Note: the PDK is modified. The flow below ran on ASAP7 with modified .lib files, in which the cells' delays, pin capacitances and power were randomly rescaled. The results are therefore not those of the original ASAP7. The other PDK files (.lef, .gds, wire RC) are unchanged.

$ cat src/rtl/seven_pkg.sv
// Shared types and constants for the seven-segment scan controller.
package seven_pkg;

  typedef enum logic {SCAN_BLANK, SCAN_SHOW} scan_state_t;

  localparam logic [7:0] CA_OFF = 8'hFF;

  function automatic int max_int(input int a, input int b);
    return (a > b) ? a : b;
  endfunction

endpackage

$ cat src/rtl/seven_decimal.sv
// BCD to seven-segment decoder, active-high: bit 7 = point, bits 6:0 = g..a.
// Codes 10..15 leave the segments dark; the point is always passed through.
module seven_decimal (
  input  logic [3:0] digit,
  input  logic       point,
  output logic [7:0] seg
);

  logic [6:0] segs;

  always_comb begin
    segs = 7'h00;
    case (digit)
      4'd0:    segs = 7'h3F;
      4'd1:    segs = 7'h06;
      4'd2:    segs = 7'h5B;
      4'd3:    segs = 7'h4F;
      4'd4:    segs = 7'h66;
      4'd5:    segs = 7'h6D;
      4'd6:    segs = 7'h7D;
      4'd7:    segs = 7'h07;
      4'd8:    segs = 7'h7F;
      4'd9:    segs = 7'h6F;
      default: segs = 7'h00;
    endcase
  end

  assign seg = {point, segs};

endmodule

$ cat src/rtl/seven_scan.sv
// Time-multiplexed seven-segment scan controller with a double-buffered frame.
// Define SEVEN_SCAN_ZERO_BLANK_EN to suppress leading zeros.
module seven_scan
  import seven_pkg::*;
#(
  parameter int DIGITS       = 8,
  parameter int DWELL_CYCLES = 100000,
  parameter int BLANK_CYCLES = 2000
) (
  input  logic                  clk,
  input  logic                  rst,
  input  logic                  en,
  input  logic                  upd_valid,
  output logic                  upd_ready,
  input  logic [4*DIGITS-1:0]   upd_digits,
  input  logic [DIGITS-1:0]     upd_points,
  input  logic [DIGITS-1:0]     upd_mask,
  output logic [DIGITS-1:0]     an,
  output logic [7:0]            ca,
  output logic                  frame_start
);

  localparam int CNT_W = $clog2(max_int(DWELL_CYCLES, BLANK_CYCLES) + 1);
  localparam int IDX_W = (DIGITS > 1) ? $clog2(DIGITS) : 1;
  localparam logic [CNT_W-1:0] DWELL_LD = CNT_W'(DWELL_CYCLES);
  localparam logic [CNT_W-1:0] BLANK_LD = CNT_W'(BLANK_CYCLES);
  localparam logic [IDX_W-1:0] IDX_LAST = IDX_W'(DIGITS - 1);

  scan_state_t         state_reg, state_next;
  logic [IDX_W-1:0]    idx_reg, idx_next;
  logic [CNT_W-1:0]    cnt_reg, cnt_next;
  logic                restart_reg, restart_next;
  logic                boundary, xfer, accept;

  logic [4*DIGITS-1:0] pend_digits_reg, disp_digits_reg, disp_digits_next;
  logic [DIGITS-1:0]   pend_points_reg, disp_points_reg, disp_points_next;
  logic [DIGITS-1:0]   pend_mask_reg, disp_mask_reg, disp_mask_next;
  logic                pend_full_reg, pend_full_next;

  logic [DIGITS-1:0]   an_reg, an_next;
  logic [7:0]          ca_reg, ca_next;
  logic                fs_reg, fs_next;
  logic                ready_reg;
  logic [7:0]          seg_raw, seg_shown;
  logic                dark;

  // restart_reg marks "next enabled cycle begins a fresh frame" (after reset or en low)
  always_comb begin
    state_next   = state_reg;
    idx_next     = idx_reg;
    cnt_next     = cnt_reg;
    restart_next = 1'b0;
    boundary     = 1'b0;
    fs_next      = 1'b0;
    if (!en) begin
      state_next   = SCAN_BLANK;
      idx_next     = '0;
      cnt_next     = BLANK_LD;
      restart_next = 1'b1;
      boundary     = 1'b1;
    end else if (restart_reg) begin
      idx_next = '0;
      fs_next  = 1'b1;
      boundary = 1'b1;
      if (BLANK_CYCLES > 0) begin
        state_next = SCAN_BLANK;
        cnt_next   = BLANK_LD;
      end else begin
        state_next = SCAN_SHOW;
        cnt_next   = DWELL_LD;
      end
    end else if (cnt_reg > CNT_W'(1)) begin
      cnt_next = cnt_reg - 1'b1;
    end else if (state_reg == SCAN_BLANK) begin
      state_next = SCAN_SHOW;
      cnt_next   = DWELL_LD;
    end else begin
      if (idx_reg == IDX_LAST) begin
        idx_next = '0;
        boundary = 1'b1;
        fs_next  = 1'b1;
      end else begin
        idx_next = idx_reg + 1'b1;
      end
      if (BLANK_CYCLES > 0) begin
        state_next = SCAN_BLANK;
        cnt_next   = BLANK_LD;
      end else begin
        state_next = SCAN_SHOW;
        cnt_next   = DWELL_LD;
      end
    end
  end

  // Pending frame only moves to the display at a boundary, so no frame tears.
  assign accept           = upd_valid & ready_reg;
  assign xfer             = boundary & pend_full_reg;
  assign disp_digits_next = xfer ? pend_digits_reg : disp_digits_reg;
  assign disp_points_next = xfer ? pend_points_reg : disp_points_reg;
  assign disp_mask_next   = xfer ? pend_mask_reg   : disp_mask_reg;
  assign pend_full_next   = accept ? 1'b1 : (xfer ? 1'b0 : pend_full_reg);

`ifdef SEVEN_SCAN_ZERO_BLANK_EN
  logic [DIGITS-1:0] supp_reg, supp_calc, supp_next;
  logic              seen;

  always_comb begin
    supp_calc = '0;
    seen      = 1'b0;
    for (int i = DIGITS - 1; i >= 1; i--) begin
      supp_calc[i] = !seen && (disp_digits_next[4*i +: 4] == 4'd0);
      if (disp_mask_next[i] && (disp_digits_next[4*i +: 4] != 4'd0))
        seen = 1'b1;
    end
  end

  assign supp_next = boundary ? supp_calc : supp_reg;
  assign dark      = supp_next[idx_next];

  always_ff @(posedge clk or posedge rst) begin
    if (rst) supp_reg <= '0;
    else     supp_reg <= supp_next;
  end
`else
  assign dark = 1'b0;
`endif

  seven_decimal u_dec (
    .digit (disp_digits_next[idx_next*4 +: 4]),
    .point (disp_points_next[idx_next]),
    .seg   (seg_raw)
  );

  assign seg_shown = {seg_raw[7], dark ? 7'h00 : seg_raw[6:0]};

  // Outputs are computed from the next state so they line up with the registered state.
  always_comb begin
    an_next = '1;
    ca_next = CA_OFF;
    if (en && state_next == SCAN_SHOW) begin
      if (disp_mask_next[idx_next])
        an_next = ~(DIGITS'(1) << idx_next);
      ca_next = ~seg_shown;
    end
  end

  always_ff @(posedge clk or posedge rst) begin
    if (rst) begin
      state_reg       <= SCAN_BLANK;
      idx_reg         <= '0;
      cnt_reg         <= '0;
      restart_reg     <= 1'b1;
      pend_digits_reg <= '0;
      pend_points_reg <= '0;
      pend_mask_reg   <= '0;
      pend_full_reg   <= 1'b0;
      disp_digits_reg <= '0;
      disp_points_reg <= '0;
      disp_mask_reg   <= '0;
      ready_reg       <= 1'b1;
      an_reg          <= '1;
      ca_reg          <= CA_OFF;
      fs_reg          <= 1'b0;
    end else begin
      state_reg       <= state_next;
      idx_reg         <= idx_next;
      cnt_reg         <= cnt_next;
      restart_reg     <= restart_next;
      if (accept) begin
        pend_digits_reg <= upd_digits;
        pend_points_reg <= upd_points;
        pend_mask_reg   <= upd_mask;
      end
      pend_full_reg   <= pend_full_next;
      disp_digits_reg <= disp_digits_next;
      disp_points_reg <= disp_points_next;
      disp_mask_reg   <= disp_mask_next;
      ready_reg       <= ~pend_full_next;
      an_reg          <= an_next;
      ca_reg          <= ca_next;
      fs_reg          <= fs_next;
    end
  end

  assign an          = an_reg;
  assign ca          = ca_reg;
  assign frame_start = fs_reg;
  assign upd_ready   = ready_reg;

endmodule

$ cat config.mk
export PLATFORM = asap7
export DESIGN_NAME = seven_scan
export DESIGN_NICKNAME = d
export VERILOG_FILES = /design/src/rtl/seven_pkg.sv /design/src/rtl/seven_decimal.sv /design/src/rtl/seven_scan.sv
export SDC_FILE = /design/constraint.sdc
export NUM_CORES = 1
export LEC_CHECK = 0
export BC_NLDM_LIB_FILES = /design/modified/asap7sc7p5t_AO_RVT_FF_nldm_211120.lib /design/modified/asap7sc7p5t_INVBUF_RVT_FF_nldm_220122.lib /design/modified/asap7sc7p5t_OA_RVT_FF_nldm_211120.lib /design/modified/asap7sc7p5t_SIMPLE_RVT_FF_nldm_211120.lib /design/modified/asap7sc7p5t_SEQ_RVT_FF_nldm_220123.lib
export BUFFER_PORTS_ARGS = -buffer_cell BUFx2_ASAP7_75t_R
export CORE_MARGIN = 1
export CORE_UTILIZATION = 53
export CORNER = BC
export DETAILED_ROUTE_END_ITERATION = 16
export HOLD_SLACK_MARGIN = 8.0
export PLACE_DENSITY = 0.74
export SYNTH_ARGS = -nofsm -noshare
export SYNTH_HDL_FRONTEND = slang
export SYNTH_SLANG_ARGS = --single-unit
$ cat constraint.sdc
# times in ps, capacitances in fF
create_clock -name clk -period 430 [get_ports clk]
set_input_delay 107.5 -clock clk [delete_from_list [all_inputs] [get_ports clk]]
set_output_delay 107.5 -clock clk [all_outputs]
set_load 5 [all_outputs]
$ cat asap7_excerpts/config.mk
# Some lines of asap7/config.mk
# A value set with ?= is a default, which the design's own settings replace.
export DONT_USE_CELLS          = *x1p*_ASAP7* *xp*_ASAP7*
export DONT_USE_CELLS          += SDF* ICG*
export IO_PLACER_H             ?= M4
export IO_PLACER_V             ?= M5
export MIN_ROUTING_LAYER       ?= M2
export MIN_CLK_ROUTING_LAYER   ?= M4
export MAX_ROUTING_LAYER       ?= M7
$ cat asap7_excerpts/tech.lef
# Some lines of asap7/lef/asap7_tech_1x_201209.lef
LAYER M1
  TYPE ROUTING ;
  DIRECTION VERTICAL ;
  PITCH 0.036 ;
  WIDTH 0.018 ;
END M1
LAYER M2
  TYPE ROUTING ;
  DIRECTION HORIZONTAL ;
  WIDTH 0.018 ;
  PITCH 0.045 0.036 ;
END M2
LAYER M3
  TYPE ROUTING ;
  DIRECTION VERTICAL ;
  PITCH 0.036 ;
  WIDTH 0.018 ;
END M3
LAYER M4
  TYPE ROUTING ;
  DIRECTION HORIZONTAL ;
  PITCH 0.048 ;
  WIDTH 0.024 ;
END M4
LAYER M5
  TYPE ROUTING ;
  DIRECTION VERTICAL ;
  PITCH 0.048 ;
  WIDTH 0.024 ;
END M5
LAYER M6
  TYPE ROUTING ;
  DIRECTION HORIZONTAL ;
  PITCH 0.064 ;
  WIDTH 0.032 ;
END M6
LAYER M7
  TYPE ROUTING ;
  DIRECTION VERTICAL ;
  PITCH 0.064 ;
  WIDTH 0.032 ;
  TYPE ROUTING ;
  DIRECTION VERTICAL ;
END M7
# Some lines of asap7/lef/asap7sc7p5t_28_R_1x_220121a.lef
SITE asap7sc7p5t
  CLASS CORE ;
  SIZE 0.054 BY 0.270 ;
END asap7sc7p5t
$ cat asap7_excerpts/setRC.tcl
# Some lines of asap7/setRC.tcl
# kohm/um and fF/um, for estimates until the routed wires are extracted.
set_layer_rc -layer M2 -resistance 4.62311E-02 -capacitance 1.84542E-01
set_layer_rc -layer M3 -resistance 3.63251E-02 -capacitance 1.53955E-01
set_layer_rc -layer M4 -resistance 2.03083E-02 -capacitance 1.89434E-01
set_layer_rc -layer M5 -resistance 1.93005E-02 -capacitance 1.71593E-01
set_layer_rc -layer M6 -resistance 1.18619E-02 -capacitance 1.76146E-01
set_layer_rc -layer M7 -resistance 1.25311E-02 -capacitance 1.47030E-01
set_wire_rc -signal -resistance 3.23151E-02 -capacitance 1.73323E-01
set_wire_rc -clock -resistance 5.13971E-02 -capacitance 1.44549E-01
$ cat asap7_excerpts/modified/cells.lib
/* Modified .lib (not the original ASAP7 values) */
/* An excerpt, not the whole library; the values are the modified ones that the flow read. It holds,
   for a selection of cell families, the type with the most instances after synthesis of the first
   run. It also covers part of the worst setup path after synthesis of the first run. Some of that
   path's arcs have their delay table, with only the index points near the path's slews and loads.
   Where several tables fit an arc's edges, the slowest sets its delay; tables that set no delay on
   this path are left out. Further tables are examples, with their first few index points only.
   Units and nominal conditions, the same in each file, are given once. Everything else is left out.
   */
/* /design/modified/asap7sc7p5t_AO_RVT_FF_nldm_211120.lib (modified) */
library (asap7sc7p5t_AO_RVT_FF_nldm_211120) {
  delay_model : table_lookup;
  capacitive_load_unit (1,ff);
  leakage_power_unit : "1pW";
  time_unit : "1ps";
  voltage_unit : "1V";
  nom_voltage : 0.77;
  lu_table_template (delay_template_7x7_x1) {
    variable_1 : input_net_transition;
    variable_2 : total_output_net_capacitance;
  }
  cell (AO21x1_ASAP7_75t_R) {
    area : 0.08748;
    pin (Y) {
      direction : output;
      function : "(A1 * A2) + (B)";
      timing () {
        related_pin : "B";
        timing_sense : positive_unate;
        timing_type : combinational;
        when : "(!A1 * A2)";
        cell_fall (delay_template_7x7_x1) {
          index_1 ("10, 20");
          index_2 ("1.44, 2.88");
          values ( \
            "10.4227, 12.578", \
            "11.6255, 13.7938" \
          );
        }
      }
    }
    pin (A1) {
      direction : input;
      capacitance : 0.564207;
    }
    pin (A2) {
      direction : input;
      capacitance : 0.577097;
    }
    pin (B) {
      direction : input;
      capacitance : 0.577361;
    }
  }
  cell (AOI21x1_ASAP7_75t_R) {
    area : 0.11664;
    leakage_power () {
      value : 55.7469;
    }
    pin (Y) {
      direction : output;
      function : "(!A1 * !B) + (!A2 * !B)";
    }
    pin (A1) {
      direction : input;
      capacitance : 1.12821;
    }
    pin (A2) {
      direction : input;
      capacitance : 0.991691;
    }
    pin (B) {
      direction : input;
      capacitance : 1.12987;
    }
  }
}
/* /design/modified/asap7sc7p5t_INVBUF_RVT_FF_nldm_220122.lib (modified) */
library (asap7sc7p5t_INVBUF_RVT_FF_nldm_211120) {
  lu_table_template (delay_template_7x7_x1) {
    variable_1 : input_net_transition;
    variable_2 : total_output_net_capacitance;
  }
  cell (BUFx2_ASAP7_75t_R) {
    area : 0.0729;
    leakage_power () {
      value : 52.1872;
    }
    pin (Y) {
      direction : output;
      function : "A";
      timing () {
        related_pin : "A";
        timing_sense : positive_unate;
        timing_type : combinational;
        cell_rise (delay_template_7x7_x1) {
          index_1 ("5, 10");
          index_2 ("5.76, 11.52");
          values ( \
            "11.1632, 15.664", \
            "12.0556, 16.5556" \
          );
        }
      }
    }
    pin (A) {
      direction : input;
      capacitance : 0.663598;
    }
  }
  cell (INVx1_ASAP7_75t_R) {
    area : 0.04374;
    leakage_power () {
      value : 23.4837;
    }
    pin (Y) {
      direction : output;
      function : "!A";
      timing () {
        related_pin : "A";
        timing_sense : negative_unate;
        timing_type : combinational;
        cell_rise (delay_template_7x7_x1) {
          index_1 ("5, 10, 20");
          index_2 ("0.72, 1.44");
          values ( \
            "3.1918, 4.40543", \
            "4.1001, 5.43889", \
            "5.38553, 7.16385" \
          );
        }
      }
    }
    pin (A) {
      direction : input;
      capacitance : 0.916179;
    }
  }
}
/* /design/modified/asap7sc7p5t_OA_RVT_FF_nldm_211120.lib (modified) */
library (asap7sc7p5t_OA_RVT_FF_nldm_211120) {
  lu_table_template (delay_template_7x7_x1) {
    variable_1 : input_net_transition;
    variable_2 : total_output_net_capacitance;
  }
  power_lut_template (power_template_7x7_x1) {
    variable_1 : input_transition_time;
    variable_2 : total_output_net_capacitance;
  }
  cell (OA21x2_ASAP7_75t_R) {
    area : 0.10206;
    leakage_power () {
      value : 63.9322;
    }
    pin (Y) {
      direction : output;
      function : "(A1 * B) + (A2 * B)";
      internal_power () {
        related_pin : "B";
        when : "(!A1 * A2)";
        rise_power (power_template_7x7_x1) {
          index_1 ("5, 10, 20");
          index_2 ("1.44, 2.88, 5.76");
          values ( \
            "0.168036, 0.175812, 0.184478", \
            "0.16347, 0.17073, 0.179856", \
            "0.159789, 0.164985, 0.168185" \
          );
        }
      }
    }
    pin (A1) {
      direction : input;
      capacitance : 0.649275;
    }
    pin (A2) {
      direction : input;
      capacitance : 0.680915;
    }
    pin (B) {
      direction : input;
      capacitance : 0.668137;
    }
  }
  cell (OAI22x1_ASAP7_75t_R) {
    area : 0.1458;
    pin (Y) {
      direction : output;
      function : "(!A1 * !A2) + (!B1 * !B2)";
      timing () {
        related_pin : "A2";
        timing_sense : negative_unate;
        timing_type : combinational;
        when : "(!A1 * B1 * !B2)";
        cell_rise (delay_template_7x7_x1) {
          index_1 ("5, 10, 20");
          index_2 ("0.72, 1.44");
          values ( \
            "4.49827, 5.72786", \
            "5.41089, 6.61313", \
            "6.77112, 8.31808" \
          );
        }
      }
    }
    pin (A1) {
      direction : input;
      capacitance : 1.25752;
    }
    pin (A2) {
      direction : input;
      capacitance : 1.40195;
    }
    pin (B1) {
      direction : input;
      capacitance : 1.15961;
    }
    pin (B2) {
      direction : input;
      capacitance : 1.31172;
    }
  }
}
/* /design/modified/asap7sc7p5t_SIMPLE_RVT_FF_nldm_211120.lib (modified) */
library (asap7sc7p5t_SIMPLE_RVT_FF_nldm_250407) {
  lu_table_template (delay_template_7x7) {
    variable_1 : input_net_transition;
    variable_2 : total_output_net_capacitance;
  }
  power_lut_template (power_template_7x7) {
    variable_1 : input_transition_time;
    variable_2 : total_output_net_capacitance;
  }
  cell (AND2x2_ASAP7_75t_R) {
    area : 0.08748;
    cell_leakage_power : 50.2642;
    leakage_power () {
      value : 50.2642;
    }
    pin (Y) {
      direction : output;
      function : "(A * B)";
      timing () {
        related_pin : "B";
        timing_sense : positive_unate;
        timing_type : combinational;
        cell_rise (delay_template_7x7) {
          index_1 ("5, 10");
          index_2 ("1.44, 2.88");
          values ( \
            "13.6794, 16.0402", \
            "15.047, 17.3974" \
          );
        }
      }
    }
    pin (A) {
      direction : input;
      capacitance : 0.599459;
    }
    pin (B) {
      direction : input;
      capacitance : 0.611632;
    }
  }
  cell (NAND2x1_ASAP7_75t_R) {
    area : 0.08748;
    cell_leakage_power : 39.4323;
    leakage_power () {
      value : 39.4323;
    }
    pin (Y) {
      direction : output;
      function : "(!A) + (!B)";
      timing () {
        related_pin : "A";
        timing_sense : negative_unate;
        timing_type : combinational;
        cell_rise (delay_template_7x7) {
          index_1 ("5, 10, 20");
          index_2 ("0.72, 1.44, 2.88");
          values ( \
            "5.27336, 6.6349, 9.28152", \
            "6.38791, 7.75758, 10.4222", \
            "8.36012, 9.98981, 12.7595" \
          );
        }
      }
      internal_power () {
        related_pin : "B";
        rise_power (power_template_7x7) {
          index_1 ("5, 10, 20");
          index_2 ("0.72, 1.44, 2.88");
          values ( \
            "0.225323, 0.246351, 0.265591", \
            "0.205508, 0.223752, 0.244972", \
            "0.198503, 0.209417, 0.224059" \
          );
        }
      }
    }
    pin (A) {
      direction : input;
      capacitance : 1.48899;
    }
    pin (B) {
      direction : input;
      capacitance : 1.49116;
    }
  }
  cell (NOR2x1_ASAP7_75t_R) {
    area : 0.08748;
    cell_leakage_power : 32.111;
    leakage_power () {
      value : 32.111;
    }
    pin (Y) {
      direction : output;
      function : "(!A * !B)";
      timing () {
        related_pin : "B";
        timing_sense : negative_unate;
        timing_type : combinational;
        cell_fall (delay_template_7x7) {
          index_1 ("20, 40, 80");
          index_2 ("1.44, 2.88, 5.76");
          values ( \
            "8.34135, 11.3955, 16.4332", \
            "10.5973, 14.6054, 20.8445", \
            "13.6079, 18.8768, 27.1425" \
          );
        }
      }
    }
    pin (A) {
      direction : input;
      capacitance : 1.37269;
    }
    pin (B) {
      direction : input;
      capacitance : 1.39128;
    }
  }
  cell (OR3x1_ASAP7_75t_R) {
    area : 0.08748;
    cell_leakage_power : 33.4911;
    leakage_power () {
      value : 33.4911;
    }
    pin (Y) {
      direction : output;
      function : "(A) + (B) + (C)";
    }
    pin (A) {
      direction : input;
      capacitance : 0.68638;
    }
    pin (B) {
      direction : input;
      capacitance : 0.643846;
    }
    pin (C) {
      direction : input;
      capacitance : 0.678581;
    }
  }
  cell (OR4x1_ASAP7_75t_R) {
    area : 0.10206;
    pin (Y) {
      direction : output;
      function : "(A) + (B) + (C) + (D)";
      timing () {
        related_pin : "A";
        timing_sense : positive_unate;
        timing_type : combinational;
        cell_fall (delay_template_7x7) {
          index_1 ("10, 20, 40");
          index_2 ("1.44, 2.88");
          values ( \
            "19.4772, 23.0482", \
            "21.5221, 25.0895", \
            "25.3057, 28.9372" \
          );
        }
      }
    }
    pin (A) {
      direction : input;
      capacitance : 0.689777;
    }
    pin (B) {
      direction : input;
      capacitance : 0.644327;
    }
    pin (C) {
      direction : input;
      capacitance : 0.642951;
    }
    pin (D) {
      direction : input;
      capacitance : 0.661965;
    }
  }
  cell (TIEHIx1_ASAP7_75t_R) {
    area : 0.04374;
    cell_leakage_power : 0.614041;
    leakage_power () {
      value : 0.614041;
    }
    pin (H) {
      direction : output;
      function : "1";
    }
  }
  cell (XNOR2x2_ASAP7_75t_R) {
    area : 0.16038;
    cell_leakage_power : 60.2024;
    leakage_power () {
      value : 60.2024;
    }
    pin (Y) {
      direction : output;
      function : "(A * B) + (!A * !B)";
      timing () {
        related_pin : "A";
        timing_sense : non_unate;
        timing_type : combinational;
        cell_rise (delay_template_7x7) {
          index_1 ("5, 10");
          index_2 ("1.44, 2.88, 5.76");
          values ( \
            "14.9294, 16.5619, 19.4929", \
            "15.7613, 17.3977, 20.3257" \
          );
        }
      }
    }
    pin (A) {
      direction : input;
      capacitance : 1.08224;
    }
    pin (B) {
      direction : input;
      capacitance : 1.01434;
    }
  }
}
/* /design/modified/asap7sc7p5t_SEQ_RVT_FF_nldm_220123.lib (modified) */
library (asap7sc7p5t_SEQ_RVT_FF_nldm_220123) {
  lu_table_template (delay_template_7x7) {
    variable_1 : input_net_transition;
    variable_2 : total_output_net_capacitance;
  }
  power_lut_template (passive_power_template_7x1) {
    variable_1 : input_transition_time;
  }
  cell (DFFASRHQNx1_ASAP7_75t_R) {
    area : 0.37908;
    leakage_power () {
      value : 97.2422;
    }
    pin (QN) {
      direction : output;
      function : "IQN";
      timing () {
        related_pin : "CLK";
        timing_sense : non_unate;
        timing_type : rising_edge;
        cell_rise (delay_template_7x7) {
          index_1 ("5, 10, 20");
          index_2 ("0.72, 1.44, 2.88");
          values ( \
            "29.9246, 32.7854, 37.5074", \
            "31.1518, 34.0208, 38.7451", \
            "33.3451, 36.2145, 40.9383" \
          );
        }
      }
    }
    pin (CLK) {
      direction : input;
      capacitance : 0.543404;
      internal_power () {
        when : "(!D * !RESETN * !SETN * !QN)";
        rise_power (passive_power_template_7x1) {
          index_1 ("5, 10, 20");
          values ( \
            "0.18063, 0.178016, 0.175485" \
          );
        }
      }
    }
    pin (D) {
      direction : input;
      capacitance : 0.673303;
    }
    pin (RESETN) {
      direction : input;
      capacitance : 0.867142;
    }
    pin (SETN) {
      direction : input;
      capacitance : 1.25762;
    }
    ff (IQN,IQNN) {
      clear : "!SETN";
      clocked_on : "CLK";
      next_state : "!D";
      preset : "!RESETN";
    }
  }
}
(results with the modified .lib)
* Word level (Yosys, flattened, before mapping)
Memories as Yosys holds them, arrays and structs flattened. Cells that the tools add are included.
Word-level totals: ROM bits 112, memories kept 1, output and inout bits 18, bits in registers 137, input bits 52
Cells by class: bitwise operators 5, muxes and demuxes 32, shift operators 2, magnitude comparators 2, reduce and logical (&&, ||, !) cells 1, add/subtract/negate cells 2, equality and inequality tests 1
Memories:
- (no name shown) | words 16, bits a word 7, rd ports 1, clocked after memory_dff 0, wr ports 0, RTL line seven_decimal.sv:13 | case (digit)
Operators by type and width (number):
- 17-bit 2-to-1 mux | 4
- 8-bit 2-to-1 mux | 5
- 32-bit 2-to-1 mux | 1
- 32-bit by 6-bit variable part select with 4-bit output | 1
- 17-bit by 1-bit greater-than comparator with 1-bit output (second input constant) | 1
- 17-bit by 1-bit subtractor with 17-bit output (second input constant) | 1
- 8-bit NOT | 2
- 1-bit 2-to-1 mux | 15
- 3-bit 2-to-1 mux | 5
- 1-bit by 3-bit left shift with 8-bit output (first input constant) | 1
- 1-bit binary-select mux with 3-bit select | 2
- 3-bit by 4-bit < comparator with 1-bit output (second input constant) | 1
- 3-bit by 1-bit adder with 3-bit output (second input constant) | 1
- 3-bit == test (second input constant) | 1
- 1-bit bitwise AND | 2
- 1-bit logical AND | 1
- 1-bit NOT | 1

* Logic depth before layout (Yosys ltp)
Gate-level depths: netlist of the first run.
depth after elaboration 12, mapped depth 14, mapped depth without buffers 10

* Cells and area by module
A second synthesis of the first run with hierarchy kept.
Unflattened totals: cells, all modules 593, area total of the unflattened synthesis 96.126 um2
Modules (own cells, without submodules):
- seven_scan | area an instance 93.662 um2, sequential area each 51.934 um2, instances 1, cells each 567
- seven_decimal | area an instance 2.464 um2, sequential area each 0.000 um2, instances 1, cells each 26

* Worst setup path before layout of the first run
Ideal clock, no wire load.
kind input to register, start in en, end reg ca_reg[6], in the netlist ca[6], stages 12, data arrival time 263.1 ps, setup slack 155.2 ps, library setup time 11.7 ps, required time 418.3 ps, path through AND2x2 -> BUFx2 -> NOR2x1 -> BUFx2 -> AO21x1 -> BUFx2 -> BUFx3 -> AOI21x1 -> AOI221x1 -> OR4x1 -> OAI22x1 -> OR2x2
Between the ends: longest elaborated chain between the ends 7, elaborated cells on any way between the ends 10, classes of those cells 1 x shift; 5 x mux; 2 x bitwise; 1 x reduce/logical; 1 x memory
Ends and longest elaborated chain:
- start: declaration | RTL line seven_scan.sv:12 | input logic en,
- 1-bit 2-to-1 mux | RTL line seven_scan.sv:55 | if (!en) begin
- 1-bit bitwise AND | RTL line seven_scan.sv:97 | assign xfer = boundary & pend_full_reg;
- 32-bit 2-to-1 mux | RTL line seven_scan.sv:98 | assign disp_digits_next = xfer ? pend_digits_reg : disp_digits_reg;
- net disp_digits_next[26] | RTL line seven_scan.sv:35 | logic [4*DIGITS-1:0] pend_digits_reg, disp_digits_reg, disp_digits_next;
- 32-bit by 6-bit variable part select with 4-bit output | RTL line seven_scan.sv:129 | .digit (disp_digits_next[idx_next*4 +: 4]),
- memory read 16 x 7 bit
- 8-bit NOT | RTL line seven_scan.sv:143 | ca_next = ~seg_shown;
- 8-bit 2-to-1 mux | RTL line seven_scan.sv:140 | if (en && state_next == SCAN_SHOW) begin
- net ca_next[6] | RTL line seven_scan.sv:41 | logic [7:0] ca_reg, ca_next;
- end signal: assignment | RTL line seven_scan.sv:180 | ca_reg <= ca_next;
- end: declaration | RTL line seven_scan.sv:41
The timed path passes the listed nets, and every way through them passes these cells. A chain may end at the register's enable or synchronous reset.

* Worst setup path in the final report of the first run
start reg cnt_reg[8], end reg ca_reg[6], in the netlist ca[6]
Between the ends: longest elaborated chain between the ends 10, elaborated cells on any way between the ends 17, classes of those cells 1 x order compare; 1 x shift; 11 x mux; 2 x bitwise; 1 x reduce/logical; 1 x memory
Ends and longest elaborated chain:
- start: declaration | RTL line seven_scan.sv:31 | logic [CNT_W-1:0] cnt_reg, cnt_next;
- start signal: assignment | RTL line seven_scan.sv:167 | cnt_reg <= cnt_next;
- 17-bit by 1-bit greater-than comparator with 1-bit output | RTL line seven_scan.sv:72 | end else if (cnt_reg > CNT_W'(1)) begin
- 1-bit 2-to-1 mux | RTL line seven_scan.sv:72
- 1-bit 2-to-1 mux | RTL line seven_scan.sv:61 | end else if (restart_reg) begin
- 1-bit 2-to-1 mux | RTL line seven_scan.sv:55
- 1-bit bitwise AND | RTL line seven_scan.sv:97
- 32-bit 2-to-1 mux | RTL line seven_scan.sv:98
- net disp_digits_next[26] | RTL line seven_scan.sv:35
- 32-bit by 6-bit variable part select with 4-bit output | RTL line seven_scan.sv:129
- memory read 16 x 7 bit
- 8-bit NOT | RTL line seven_scan.sv:143
- 8-bit 2-to-1 mux | RTL line seven_scan.sv:140
- net ca_next[6] | RTL line seven_scan.sv:41
The timed path passes the listed nets, and every way through them passes these cells.

* Use of the excerpt's cells after synthesis of the first run
Cells by type:
- DFFASRHQNx1 | number 137, total area 51.934 um2
- OA21x2 | number 69, total area 7.042 um2
- NAND2x1 | number 64, total area 5.599 um2
- INVx1 | number 48, total area 2.100 um2
- AOI21x1 | number 46, total area 5.365 um2
- AND2x2 | number 44, total area 3.849 um2
- AO21x1 | number 40, total area 3.499 um2
- BUFx2 | number 25, total area 1.822 um2
- XNOR2x2 | number 10, total area 1.604 um2
- NOR2x1 | number 10, total area 0.875 um2
- OR3x1 | number 9, total area 0.787 um2
- OR4x1 | number 4, total area 0.408 um2
- OAI22x1 | number 3, total area 0.437 um2
- TIEHIx1 | number 1, total area 0.044 um2
- types not in the excerpt (21) | number 94, total area 12.480 um2
- all cells | number 604, total area 97.846 um2

* Cell delays on the worst setup path before layout of the first run
Ideal clock, no wire load.
Start of the path: kind input to register, arrival at the input port 107.5 ps
Arcs:
- AND2x2 | pins B->Y, edge in and out rise->rise, slew at the input 0.0 ps, load capacitance 0.66 fF, arc delay 11.0 ps
- BUFx2 | pins A->Y, edge in and out rise->rise, slew at the input 6.1 ps, load capacitance 11.36 fF, arc delay 15.7 ps
- NOR2x1 | pins B->Y, edge in and out rise->fall, slew at the input 21.1 ps, load capacitance 1.79 fF, arc delay 9.2 ps
- BUFx2 | pins A->Y, edge in and out fall->fall, slew at the input 12.7 ps, load capacitance 8.56 fF, arc delay 14.7 ps
- AO21x1 | pins B->Y, edge in and out fall->fall, slew at the input 14.0 ps, load capacitance 1.94 fF, arc delay 11.6 ps
- BUFx2 | pins A->Y, edge in and out fall->fall, slew at the input 7.4 ps, load capacitance 9.34 fF, arc delay 14.2 ps
- BUFx3 | pins A->Y, edge in and out fall->fall, slew at the input 15.0 ps, load capacitance 9.45 fF, arc delay 13.2 ps
- AOI21x1 | pins A2->Y, edge in and out fall->rise, slew at the input 10.9 ps, load capacitance 1.51 fF, arc delay 6.3 ps
- AOI221x1 | pins A2->Y, edge in and out rise->fall, slew at the input 8.6 ps, load capacitance 4.56 fF, arc delay 16.5 ps
- OR4x1 | pins A->Y, edge in and out fall->fall, slew at the input 29.5 ps, load capacitance 2.85 fF, arc delay 26.8 ps
- OAI22x1 | pins A2->Y, edge in and out fall->rise, slew at the input 15.9 ps, load capacitance 0.60 fF, arc delay 6.0 ps
- OR2x2 | pins B->Y, edge in and out rise->rise, slew at the input 9.2 ps, load capacitance 0.67 fF, arc delay 10.3 ps
At the end point: data arrival time 263.1 ps, required time 418.3 ps, setup slack 155.2 ps

(results with the modified .lib)
==> results.rst, run 1 <==
.. list-table::
   :header-rows: 1

   * - Metric
     - Value
   * - Setup crit end kind
     - flop
   * - Iteration-0 DRC count of the detailed router
     - 101
   * - NumNets Final
     - 855
   * - Total number of vias
     - 6239
   * - Post-CTS setup buffers
     - 0
   * - Post-route minimum period
     - 306 ps
   * - Hold-fix buffers at CTS
     - 0
   * - Worst Setup Start Kind
     - flop
   * - Outcome
     - finished clean
   * - Maximum number of pins on one net before global-route repair
     - 66
   * - Setup TNS
     - 0 ps
   * - Diodes inserted
     - 0
   * - Setup skew after layout
     - 3.36 ps
   * - Final slew viol count
     - 0
   * - Max-cap viol count
     - 0
   * - Ports placed on the boundary
     - 70
   * - Area post-placement
     - 110 µm²
   * - Critical Path AT
     - 329 ps
   * - Worst-case headroom to the max-slew limit
     - 45.3%
   * - Root buf cell
     - BUFx4
   * - Peak supply drop
     - 0.00342 V
   * - Switching power summed over all nets
     - 0.000419 W
   * - Post-DR vias/cell
     - 6.83
   * - Post-DRT Antenna Nets
     - 0
   * - HPWL Detailed
     - 1270 µm
   * - Number of synthesis warnings
     - 1
   * - Unrepaired setup endpoints after global routing
     - false
   * - Share of power burned in combinational logic
     - 25.2%
   * - Global placement routability congestion
     - 0.574
   * - Synth Cell Area
     - 97.8 µm²
   * - # setup viols final
     - 0
   * - Max Clock Freq
     - 3270 MHz
   * - Portion of total power attributed to the clock network
     - 42.6%
   * - Fillers
     - 931
   * - DRC violation count after routing
     - 0
   * - Core Footprint
     - 183 µm²
   * - Switching fraction of total power
     - 40.2%
   * - Signed area change from the synthesized netlist to the final layout
     - 17.4%
   * - FF+latch area
     - 51.9 µm²
   * - Critical path start-end classification
     - reg2reg
   * - PwrDens
     - 9060 nW/µm²
   * - Kind of path behind the tightest hold check
     - reg2reg
   * - TritonCTS buffer count
     - 17
   * - Final Hold Violating Endpoints
     - 0
   * - Final core utilization
     - 62.8%
   * - Floorplan row count
     - 50
   * - Cell variety after synth
     - 35
   * - Sequential share of power
     - 32.1%
   * - Largest buffer count on any clock path
     - 2
   * - Cell area after layout
     - 115 µm²
   * - Part of the cycle the worst path needs
     - 71.2%
   * - Post_cts resized
     - 0
   * - Drt total wl
     - 1730 µm
   * - Global route total overflow
     - 0
   * - Fraction of layout instances using a drive strength above 1
     - 31.7%
   * - Sequential cell area fraction in the yosys report
     - 53.1%
   * - Post-synthesis cell count
     - 604
   * - Internal Power
     - 0.000622 W
   * - Total of buffers placed on input and output ports
     - 69
   * - CTS tree
     - built
   * - Number of search-and-repair iterations in the first detailed-routing pass
     - 3
   * - Highest-count cells in the layout ignoring fill and taps
     - DFFASRHQNx1 (137), TIEHIx1 (137), BUFx2 (70)
   * - Number of synthesized register bits
     - 137
   * - Worst path required time
     - 453 ps
   * - Largest driver fanout on the critical path
     - 28
   * - Vertical extent of the die
     - 15.6 µm
   * - Actual slew at the worst max-slew pin
     - 175 ps
   * - Number of global-route vias before repair
     - 5957
   * - Reg clk slew, reported paths
     - 7 ps
   * - First-pass GRT wire length
     - 2880 µm
   * - DIE AREA
     - 243 µm²
   * - Gr usage total
     - 9.05%
   * - Worst setup slack before clock tree synthesis
     - 104 ps
   * - Area occupied by multi-input gates
     - 41.0 µm²
   * - Post-route setup slack
     - 124 ps
   * - Routed WL per cell
     - 1.89 µm
   * - Starting density of the core
     - 53.5%
   * - Avg Cell Area, Syn
     - 0.162 µm²
   * - Count of H-tree levels built during CTS
     - 4
   * - Number of sinks handled by clock tree synthesis
     - 137
   * - Die Span X
     - 15.6 µm
   * - Worst skew pair latency
     - 37 ps
   * - LEAKAGE
     - 31.3 nW
-- synthesized netlist by cell type --
master / n / area, µm²
AND2x4: 1 / 0.146
INVx2: 1 / 0.0583
OR5x1: 1 / 0.117
OR3x1: 9 / 0.787
OR4x1: 4 / 0.408
NAND2x1: 64 / 5.60
AOI221x1: 9 / 1.84
AO221x1: 5 / 0.729
INVx3: 1 / 0.0729
XNOR2x2: 10 / 1.60
AND4x1: 9 / 0.919
BUFx2: 25 / 1.82
OR2x2: 6 / 0.525
AND3x1: 10 / 0.875
AO222x2: 2 / 0.350
AO21x1: 40 / 3.50
AND5x2: 1 / 0.292
AOI21x1: 46 / 5.37
AOI211x1: 12 / 2.10
INVx1: 48 / 2.10
AO22x1: 6 / 0.787
BUFx6f: 1 / 0.146
AND2x2: 44 / 3.85
DFFASRHQNx1: 137 / 51.9
XOR2x2: 2 / 0.321
OA21x2: 69 / 7.04
AOI22x1: 2 / 0.292
BUFx3: 8 / 0.700
AO31x2: 2 / 0.467
OAI21x1: 6 / 0.700
AND4x2: 1 / 0.117
TIEHIx1: 1 / 0.0437
OA211x2: 8 / 0.933
NOR2x1: 10 / 0.875
OAI22x1: 3 / 0.437
-- through the flow --
stage | hold WS, ps | total power (W) | instances
2_1_floorplan | 26.6 | 0.000564 | 740
3_3_place_gp | 27.5 | 0.000592 | 883
3_5_place_dp | 27.6 | 0.000599 | 884
4_1_cts | 27.7 | 0.00104 | 914
5_1_grt | 28.8 | 0.00108 | 914
6_report | 27.6 | 0.00104 | 914
-- worst paths after layout --
path	cells past startpoint	slack (ps)	start	to
min in group asynchronous	2	103	rst	cnt_reg[14]
worst min-delay path	1	28	disp_digits_reg[31]	disp_digits_reg[31]
worst min register to register	1	28	disp_digits_reg[31]	disp_digits_reg[31]
worst max-delay path	10	124	cnt_reg[8]	ca[6]
worst max register to register	10	124	cnt_reg[8]	ca[6]
max in group asynchronous	3	245	rst	upd_ready
-- power by group through the flow --
stage / registers (W) / clock network [W] / logic (W)
after global routing: 0.000338 / 0.000463 / 0.000279
after floorplan: 0.000332 / 0 / 0.000232
final: 0.000334 / 0.000444 / 0.000263
after CTS: 0.000335 / 0.000448 / 0.000262
after detailed placement: 0.000337 / 0 / 0.000261
after global placement: 0.000337 / 0 / 0.000255
-- metal layers --
| layer | wire, µm | track usage (%) | up-vias |
|---|---|---|---|
| M6 | 0 | 0 | 0 |
| M5 | 51 | 2.48 | 0 |
| M1 | - | - | 2327 |
| M7 | 0 | 0 | - |
| M4 | 158 | 3.03 | 60 |
| M3 | 876 | 18.1 | 357 |
| M2 | 641 | 21.0 | 3495 |
-- layout make-up --
cell class | instances | share of cell area, %
Clock buffer | 22 | 3.60
Clock inverter | 8 | 0.546
Inverter | 50 | 1.95
Multi-Input combinational cell | 382 | 35.7
Sequential cell | 137 | 45.2
Tap cell | 100 | 2.54
Tie cell | 137 | 5.22
Timing Repair Buffer | 78 | 5.22
-- worst max-delay path: stages (launching register included) --
cell and delay, ps:
DFFASRHQNx1 45, AND4x1 34, AND4x1 59, AOI21x1 28
BUFx12f 13, AND2x2 21, AOI21x1 7, AOI221x1 19
OR4x1 29, OAI22x1 7, OR2x2 11
-- cell families (layout without fill, tap and decap cells) --
logic type | after synthesis | in the layout | share of synthesized area (%)
buffers and inverters | 84 | 158 | 5.01
XOR/XNOR | 12 | 12 | 1.97
AND/OR/NAND/NOR | 160 | 160 | 14.8
flip-flops | 137 | 137 | 53.1
other | 1 | 137 | 0.0447
AO/OA/AOI/OAI | 210 | 210 | 25.1
No activity file was read; power rests on OpenSTA's default activity.
==> run 2, diff against run 1 <==
- ABC_AREA: not set -> 1
- PLACE_DENSITY: 0.74 -> 0.77
- clock period: 430 -> 275 ps (I/O delays scaled with it)
(results with the modified .lib)
==> run 2 against run 1 <==
Die area rose by 5.2%. Register-to-register slack got worse by 90 ps. Clock power increased by 69%. First-iteration DRC count grew 140%. Sequential share of layout area decreased by 2.5 points. Worst hold slack better by 3.1 ps. Routed wire length increased by 8.7%. Non-clock buffer count rose by 10. Highest routed layer unchanged.
==> results.rst, run 2 <==
.. list-table::
   :header-rows: 1

   * - Metric
     - Value
   * - Reg clk slew, reported paths
     - 7 ps (about the same)
   * - Starting density of the core
     - 54.0% (+0.56 points)
   * - List of most frequent post-synthesis cells
     - DFFASRHQNx1 (137), AO21x1 (98), INVx1 (95)
   * - Highest-count cells in the layout ignoring fill and taps
     - DFFASRHQNx1 (137), TIEHIx1 (137), AO21x1 (98)
   * - Worst skew pair latency
     - 38 ps (about the same)
   * - Total of buffers placed on input and output ports
     - 69 (unchanged)
   * - Ports placed on the boundary
     - 70 (unchanged)
   * - Worst R2R End
     - ca[4]
   * - Global placement routability congestion
     - 0.555 (-3.3%)
   * - Die Span X
     - 16.0 µm (+2.6%)
   * - Post-route minimum period
     - 241 ps (-64.9 ps)
   * - Hold-fix buffers at CTS
     - 0 (unchanged)
   * - Floorplan row count
     - 51 (+2.0%)
   * - Post-CTS setup buffers
     - 0 (unchanged)
   * - Cell area after layout
     - 121 µm² (+5.7%)
   * - Setup TNS
     - 0 ps (unchanged)
   * - Gr usage total
     - 9.23% (+0.19 points)
   * - Part of the cycle the worst path needs
     - 87.7% (+17 points)
   * - Worst hold path cell count
     - 1 (unchanged)
   * - Drt total wl
     - 1880 µm (+8.7%)
   * - DRC violation count after routing
     - 0 (unchanged)
   * - Sequential cell area fraction in the yosys report
     - 50.1% (-3.0 points)
   * - Post-synthesis cell count
     - 699 (+16%)
   * - PwrDens
     - 14000 nW/µm² (+54%)
   * - Global route total overflow
     - 0 (unchanged)
   * - Fraction of layout instances using a drive strength above 1
     - 18.0% (-14 points)
   * - CTS tree
     - built
   * - LEAKAGE
     - 32.4 nW (+3.6%)
   * - Diodes inserted
     - 0 (unchanged)
   * - Number of sinks handled by clock tree synthesis
     - 137 (unchanged)
   * - Cell taking the most area after synthesis
     - DFFASRHQNx1
   * - Max-cap viol count
     - 0 (unchanged)
   * - Kind of path behind the tightest hold check
     - reg2reg
   * - Fin Hold WS
     - 30.7 ps (+3.14 ps)
   * - Signed area change from the synthesized netlist to the final layout
     - 17.2%
   * - Unrepaired setup endpoints after global routing
     - false
   * - Setup skew after layout
     - 3.39 ps (+0.0301 ps)
   * - Worst path required time
     - 299 ps (-154 ps)
   * - Maximum number of pins on one net before global-route repair
     - 39 (-41%)
   * - Worst R2R Start
     - cnt_reg[1]
   * - Critical path start-end classification
     - reg2reg
   * - Number of cell instances on the worst register-to-register path
     - 14 (+4)
   * - Setup crit end kind
     - flop
   * - Number of search-and-repair iterations in the first detailed-routing pass
     - 4 (+1)
   * - Iteration-0 DRC count of the detailed router
     - 245 (+140%)
   * - Area post-placement
     - 116 µm² (+5.6%)
   * - Worst setup path startpoint
     - cnt_reg[1]
   * - Core Footprint
     - 192 µm² (+4.8%)
   * - Final Hold Violating Endpoints
     - 0 (unchanged)
   * - Count of H-tree levels built during CTS
     - 4 (unchanged)
   * - Number of global-route vias before repair
     - 6198 (+4.0%)
   * - HP Start
     - restart_reg
   * - Post-DRT Antenna Nets
     - 0 (unchanged)
   * - Outcome
     - finished clean
   * - Fraction of synthesized cell area taken by the top area cell type
     - 50.1% (-3.0 points)
   * - Destination of the worst hold path
     - frame_start
   * - Critical Path AT
     - 265 ps (-64 ps)
   * - Leading cell types by total area after synthesis
     - DFFASRHQNx1 (50%), AO21x1 (8.3%), AOI21x1 (6.9%)
   * - NumNets Final
     - 957 (+12%)
   * - Number of synthesized register bits
     - 137 (unchanged)
   * - Actual slew at the worst max-slew pin
     - 106 ps (-69.0 ps)
   * - Total number of vias
     - 6795 (+8.9%)
   * - # setup viols final
     - 0 (unchanged)
   * - TritonCTS buffer count
     - 17 (unchanged)
   * - Commonest register cell after synthesis
     - DFFASRHQNx1
   * - Peak supply drop
     - 0.00545 V (+59%)
   * - Synth Cell Area
     - 104 µm² (+5.9%)
   * - First-pass GRT wire length
     - 3080 µm (+6.9%)
   * - Largest driver fanout on the critical path
     - 23 (-18%)
   * - Max Clock Freq
     - 4140 MHz (+27%)
   * - Routed WL per cell
     - 1.84 µm (-2.6%)
   * - Reg-to-reg setup timing slack
     - 34 ps (-90 ps)
   * - Post_cts resized
     - 0 (unchanged)
   * - Worst-case headroom to the max-slew limit
     - 66.8% (+22 points)
   * - Cell variety after synth
     - 27 (-23%)
   * - Vertical extent of the die
     - 16.0 µm (+2.6%)
   * - Worst Setup Start Kind
     - flop
   * - Dominant cell by count in the synthesized netlist
     - DFFASRHQNx1
   * - Number of synthesis warnings
     - 1 (unchanged)
   * - Ys async rst share
     - 100% (unchanged)
   * - Final slew viol count
     - 0 (unchanged)
   * - Post-DR vias/cell
     - 6.66 (-2.4%)
   * - Avg Cell Area, Syn
     - 0.148 µm² (-8.5%)
   * - DIE AREA
     - 256 µm² (+5.2%)
   * - Root buf cell
     - BUFx4
   * - Largest buffer count on any clock path
     - 2 (unchanged)
   * - HPWL Detailed
     - 1390 µm (+9.4%)
-- run 2: cell types whose count changed in the layout (fill, tap and decap cells not counted), sizes merged, moves of 15 or more --
cell and change:
AOI21 +15, OA21 -53, NOR3 +23, NOR2 +69, NAND2 -22, AO21 +58, AND3 +23, OAI21 +33
INV +46, AND2 -35
-- run 2: how the worst max path moves through the flow --
stage	slack [ps]	depth (start not counted)	to
floorplan	68	15	ca[4]
global placement	39	12	ca[4]
detailed placement	36	12	ca[4]
CTS	36	12	ca[4]
global route	25	14	ca[4]
finish	34	14	ca[4]
-- run 2: per-stage QoR --
stage	setup WS, ps	power (W)	instances	utilization [%]
after floorplan	67.6	0.000894	835	-
after global placement	38.7	0.000947	988	60.6
after detailed placement	36.0	0.000951	988	60.6
after CTS	36.2	0.00170	1020	63.3
after global routing	25.3	0.00176	1020	63.3
final	33.7	0.00170	1020	63.3
-- run 2: cell families (layout without fill, tap and decap cells) --
logic type                Yosys count  in the layout  share of synthesized area, %
AOI/OAI and AO/OA                 231            231                          23.7
xor gates and xnor gates            5              5                         0.774
buffers and inverters             133            216                          7.06
DFF                               137            137                          50.1
other                               1            137                        0.0422
and+or+nand+nor                   192            192                          18.3
-- run 2: report_power, final --
part           internal (W)  switching (W)
Clock              0.000417       0.000334
Sequential         0.000418      0.0000777
Combinational      0.000132       0.000321
-- run 2: area by class of cell --
class                      instances  area [µm²]
fill                            1017        70.4
sequential                       137        51.9
multi-input combinational        428        44.4
timing repair buffer              88        6.75
tie                              137        5.99
clock buffer                      24        4.67
inverter                          96        4.23
tap                              102        2.97
clock inverter                     8       0.569
-- run 2: per-layer routing --
| metal | share of wire (%) | GRT usage (%) | up-vias | wire (µm) |
|---|---|---|---|---|
| M7 | 0 | 0 | - | 0 |
| M6 | 0 | 0 | 0 | 0 |
| M5 | 2.9 | 2.68 | 0 | 54 |
| M4 | 9.5 | 2.46 | 58 | 179 |
| M3 | 50 | 18.1 | 407 | 934 |
| M2 | 38 | 22.2 | 3768 | 710 |
| M1 | - | - | 2562 | - |
-- run 2: critical path, cell delays in order (launching register included) --
cell and delay, ps:
DFFASRHQNx1 49, NAND2x2 15, NOR2x2 9, NAND2x2 11, NOR2x2 14, AOI21x1 11
BUFx3 23, NOR3x1 13, OAI21x1 7, AOI21x1 7, OAI21x1 7, NAND2x1 16
NOR2x1 13, NOR2x1 8, NAND2x1 6
==> run 3, diff against run 2 <==
- CTS_BUF_LIST: not set -> BUFx4_ASAP7_75t_R BUFx8_ASAP7_75t_R
(results with the modified .lib)
==> run 3 against run 2 <==
Count of clock-buffer cells in the layout shrank 3. Design area decreased by 0.79%. Sequential share of layout area is 0.34 points higher. Sequential power is essentially flat. Register-to-register slack lost 3 ps. First-iteration DRC count shrank 18%. Non-clock buffer count unchanged. Worst hold slack barely moved. Routed wire length decreased by 0.90%. Critical path type unchanged. Largest cell class unchanged. Highest routed layer unchanged.
==> results.rst, run 3 (synthesis results as in run 2) <==
.. list-table::
   :header-rows: 1

   * - Metric
     - Value
   * - Drt total wl
     - 1860 µm (-0.90%)
   * - Routed wire length on M4
     - 174 µm (-2.8%)
   * - Post-CTS setup buffers
     - 0 (unchanged)
   * - Fraction of layout instances using a drive strength above 1
     - 18.0% (unchanged)
   * - Worst R2R End
     - ca[4]
   * - Post-route setup slack
     - 30.4 ps (-3.33 ps)
   * - Total number of vias
     - 6714 (-1.2%)
   * - Max Clock Freq
     - 4090 MHz (-1.4%)
   * - Signed area change from the synthesized netlist to the final layout
     - 16.3%
   * - Post-route minimum period
     - 245 ps (+3.33 ps)
   * - Reg clk slew, reported paths
     - 8 ps (about the same)
   * - Setup TNS
     - 0 ps (unchanged)
   * - Cell-by-cell listing of the critical path
     - NAND2x2 > NOR2x2 > NAND2x2 > NOR2x2 > AOI21x1 > BUFx3 > NOR3x1 > OAI21x1 > AOI21x1 > OAI21x1 > NAND2x1 > NOR2x1 > NOR2x1 > NAND2x1
   * - Part of the cycle the worst path needs
     - 88.9% (+1.2 points)
   * - Floorplan row count
     - 51 (unchanged)
   * - NumNets Final
     - 957 (unchanged)
   * - Highest-count cells in the layout ignoring fill and taps
     - DFFASRHQNx1 (137), TIEHIx1 (137), AO21x1 (98)
   * - Total stage count of the critical path
     - 14 (unchanged)
   * - Largest driver fanout on the critical path
     - 23 (unchanged)
   * - Total of buffers placed on input and output ports
     - 69 (unchanged)
   * - Cell at the slowest stage of the critical path
     - DFFASRHQNx1
   * - TritonCTS buffer count
     - 17 (unchanged)
   * - Critical path start-end classification
     - reg2reg
   * - Unrepaired setup endpoints after global routing
     - false
   * - Post-DRT Antenna Nets
     - 0 (unchanged)
   * - Core Footprint
     - 192 µm² (unchanged)
   * - Root buf cell
     - BUFx4
   * - Number of global-route vias before repair
     - 6187 (-0.18%)
   * - Die Span X
     - 16.0 µm (unchanged)
   * - Worst hold path cell count
     - 1 (unchanged)
   * - Number of cell instances on the worst register-to-register path
     - 14 (unchanged)
   * - Max-cap viol count
     - 0 (unchanged)
   * - Worst skew pair latency
     - 36 ps (-2 ps)
   * - Post_cts resized
     - 0 (unchanged)
   * - Switching fraction of total power
     - 45.8% (+2.7 points)
   * - Slowest stage delay, CP
     - 50 ps (about the same)
   * - Largest buffer count on any clock path
     - 2 (unchanged)
   * - Peak supply drop
     - 0.00500 V (-8.3%)
   * - Final Hold Violating Endpoints
     - 0 (unchanged)
   * - Reg-to-reg setup timing slack
     - 30 ps (-3 ps)
   * - Fillers
     - 1030 (+1.3%)
   * - Sequential share of power
     - 31.7% (+2.5 points)
   * - Critical Path AT
     - 265 ps (about the same)
   * - Kind of path behind the tightest hold check
     - reg2reg
   * - M3 routed WL
     - 926 µm (-0.86%)
   * - Gr usage total
     - 9.16% (-0.070 points)
   * - Worst path required time
     - 295 ps (-4 ps)
   * - # setup viols final
     - 0 (unchanged)
   * - Worst R2R Start
     - cnt_reg[1]
   * - Count of H-tree levels built during CTS
     - 4 (unchanged)
   * - CTS tree
     - built
   * - Starting density of the core
     - 54.0% (unchanged)
   * - Number of sinks handled by clock tree synthesis
     - 137 (unchanged)
   * - Iteration-0 DRC count of the detailed router
     - 201 (-18%)
   * - Ports placed on the boundary
     - 70 (unchanged)
   * - Internal Power
     - 0.000848 W (-12%)
   * - Setup skew after layout
     - 5.06 ps (+1.67 ps)
   * - Diodes inserted
     - 0 (unchanged)
   * - First-pass GRT wire length
     - 3050 µm (-0.72%)
   * - Worst Setup Start Kind
     - flop
   * - Switching power summed over all nets
     - 0.000716 W (-2.3%)
   * - HPWL Detailed
     - 1390 µm (unchanged)
   * - Outcome
     - finished clean
   * - Portion of total power attributed to the clock network
     - 39.3% (-4.8 points)
   * - Worst setup slack before clock tree synthesis
     - 36.0 ps (unchanged)
   * - Maximum number of pins on one net before global-route repair
     - 39 (unchanged)
   * - Final slew viol count
     - 0 (unchanged)
   * - Number of search-and-repair iterations in the first detailed-routing pass
     - 4 (unchanged)
   * - M2 WL
     - 708 µm (-0.28%)
   * - Buffering stage count on the worst path with inverters included
     - 1 (unchanged)
   * - HP Start
     - restart_reg
   * - Vertical extent of the die
     - 16.0 µm (unchanged)
   * - Global placement routability congestion
     - 0.555 (unchanged)
   * - Routed WL per cell
     - 1.83 µm (-0.90%)
   * - Actual slew at the worst max-slew pin
     - 108 ps (+2.13 ps)
   * - DIE AREA
     - 256 µm² (unchanged)
   * - Setup crit end kind
     - flop
   * - Worst-case headroom to the max-slew limit
     - 66.2% (-0.66 points)
   * - Global route total overflow
     - 0 (unchanged)
   * - Kind of cell adding the most delay to the critical path
     - simple AND/OR/NAND/NOR gates
   * - Share of power burned in combinational logic
     - 29.0% (+2.3 points)
   * - Post-DR vias/cell
     - 6.58 (-1.2%)
   * - Destination of the worst hold path
     - frame_start
   * - DRC violation count after routing
     - 0 (unchanged)
   * - LEAKAGE
     - 31.6 nW (-2.3%)
   * - Hold-fix buffers at CTS
     - 0 (unchanged)
   * - PwrDens
     - 13000 nW/µm² (-7.3%)
==> run 3: changes by cell type in the layout (fill, tap and decap cells not counted), sizes merged <==
cell  previous run  this run
BUF            112       109
INV            104       107
==> run 3: worst max path at each step <==
stage / startpoint / to / slack, ps
3_3_place_gp: en / ca[4] / 39
6_report: cnt_reg[1] / ca[4] / 30
2_1_floorplan: cnt_reg[1] / ca[4] / 68
4_1_cts: cnt_reg[1] / ca[4] / 36
3_5_place_dp: en / ca[4] / 36
5_1_grt: cnt_reg[1] / ca[4] / 22
==> run 3: power by group through the flow <==
stage,Clock [W],Combinational [W],Sequential [W]
after detailed placement,0,0.000452,0.000500
after CTS,0.000619,0.000453,0.000496
after global placement,0,0.000448,0.000499
after floorplan,0,0.000403,0.000491
final,0.000615,0.000454,0.000495
after global routing,0.000642,0.000480,0.000500
==> run 3: area by class of cell <==
| cell class | count | area (µm²) | share of cell area [%] |
|---|---|---|---|
| Clock buffer | 21 | 3.53 | 2.93 |
| Tie cell | 137 | 5.99 | 4.97 |
| Multi-Input combinational cell | 428 | 44.4 | 36.8 |
| Timing Repair Buffer | 88 | 6.75 | 5.60 |
| Clock inverter | 11 | 0.744 | 0.617 |
| Inverter | 96 | 4.23 | 3.51 |
| Tap cell | 102 | 2.97 | 2.47 |
| Sequential cell | 137 | 51.9 | 43.1 |
==> run 3: through the flow <==
step                      util [%]  total power (W)  area [µm²]  hold slack (ps)  cells
after floorplan                  -         0.000894         110             30.2    835
after global placement        60.6         0.000947         116             30.5    988
after detailed placement      60.6         0.000951         116             30.8    988
after CTS                     62.8          0.00157         121             30.9   1020
after global routing          62.8          0.00162         121             31.7   1020
final                         62.8          0.00156         121             30.7   1020
==> run 3: per-layer routing <==
layer | vias to the layer above | global-route usage (%) | share of wire [%]
M7 | - | 0 | 0
M6 | 0 | 0 | 0
M5 | 0 | 2.64 | 2.8
M4 | 49 | 2.46 | 9.3
M3 | 397 | 17.9 | 50
M2 | 3706 | 22.0 | 38
M1 | 2562 | - | -
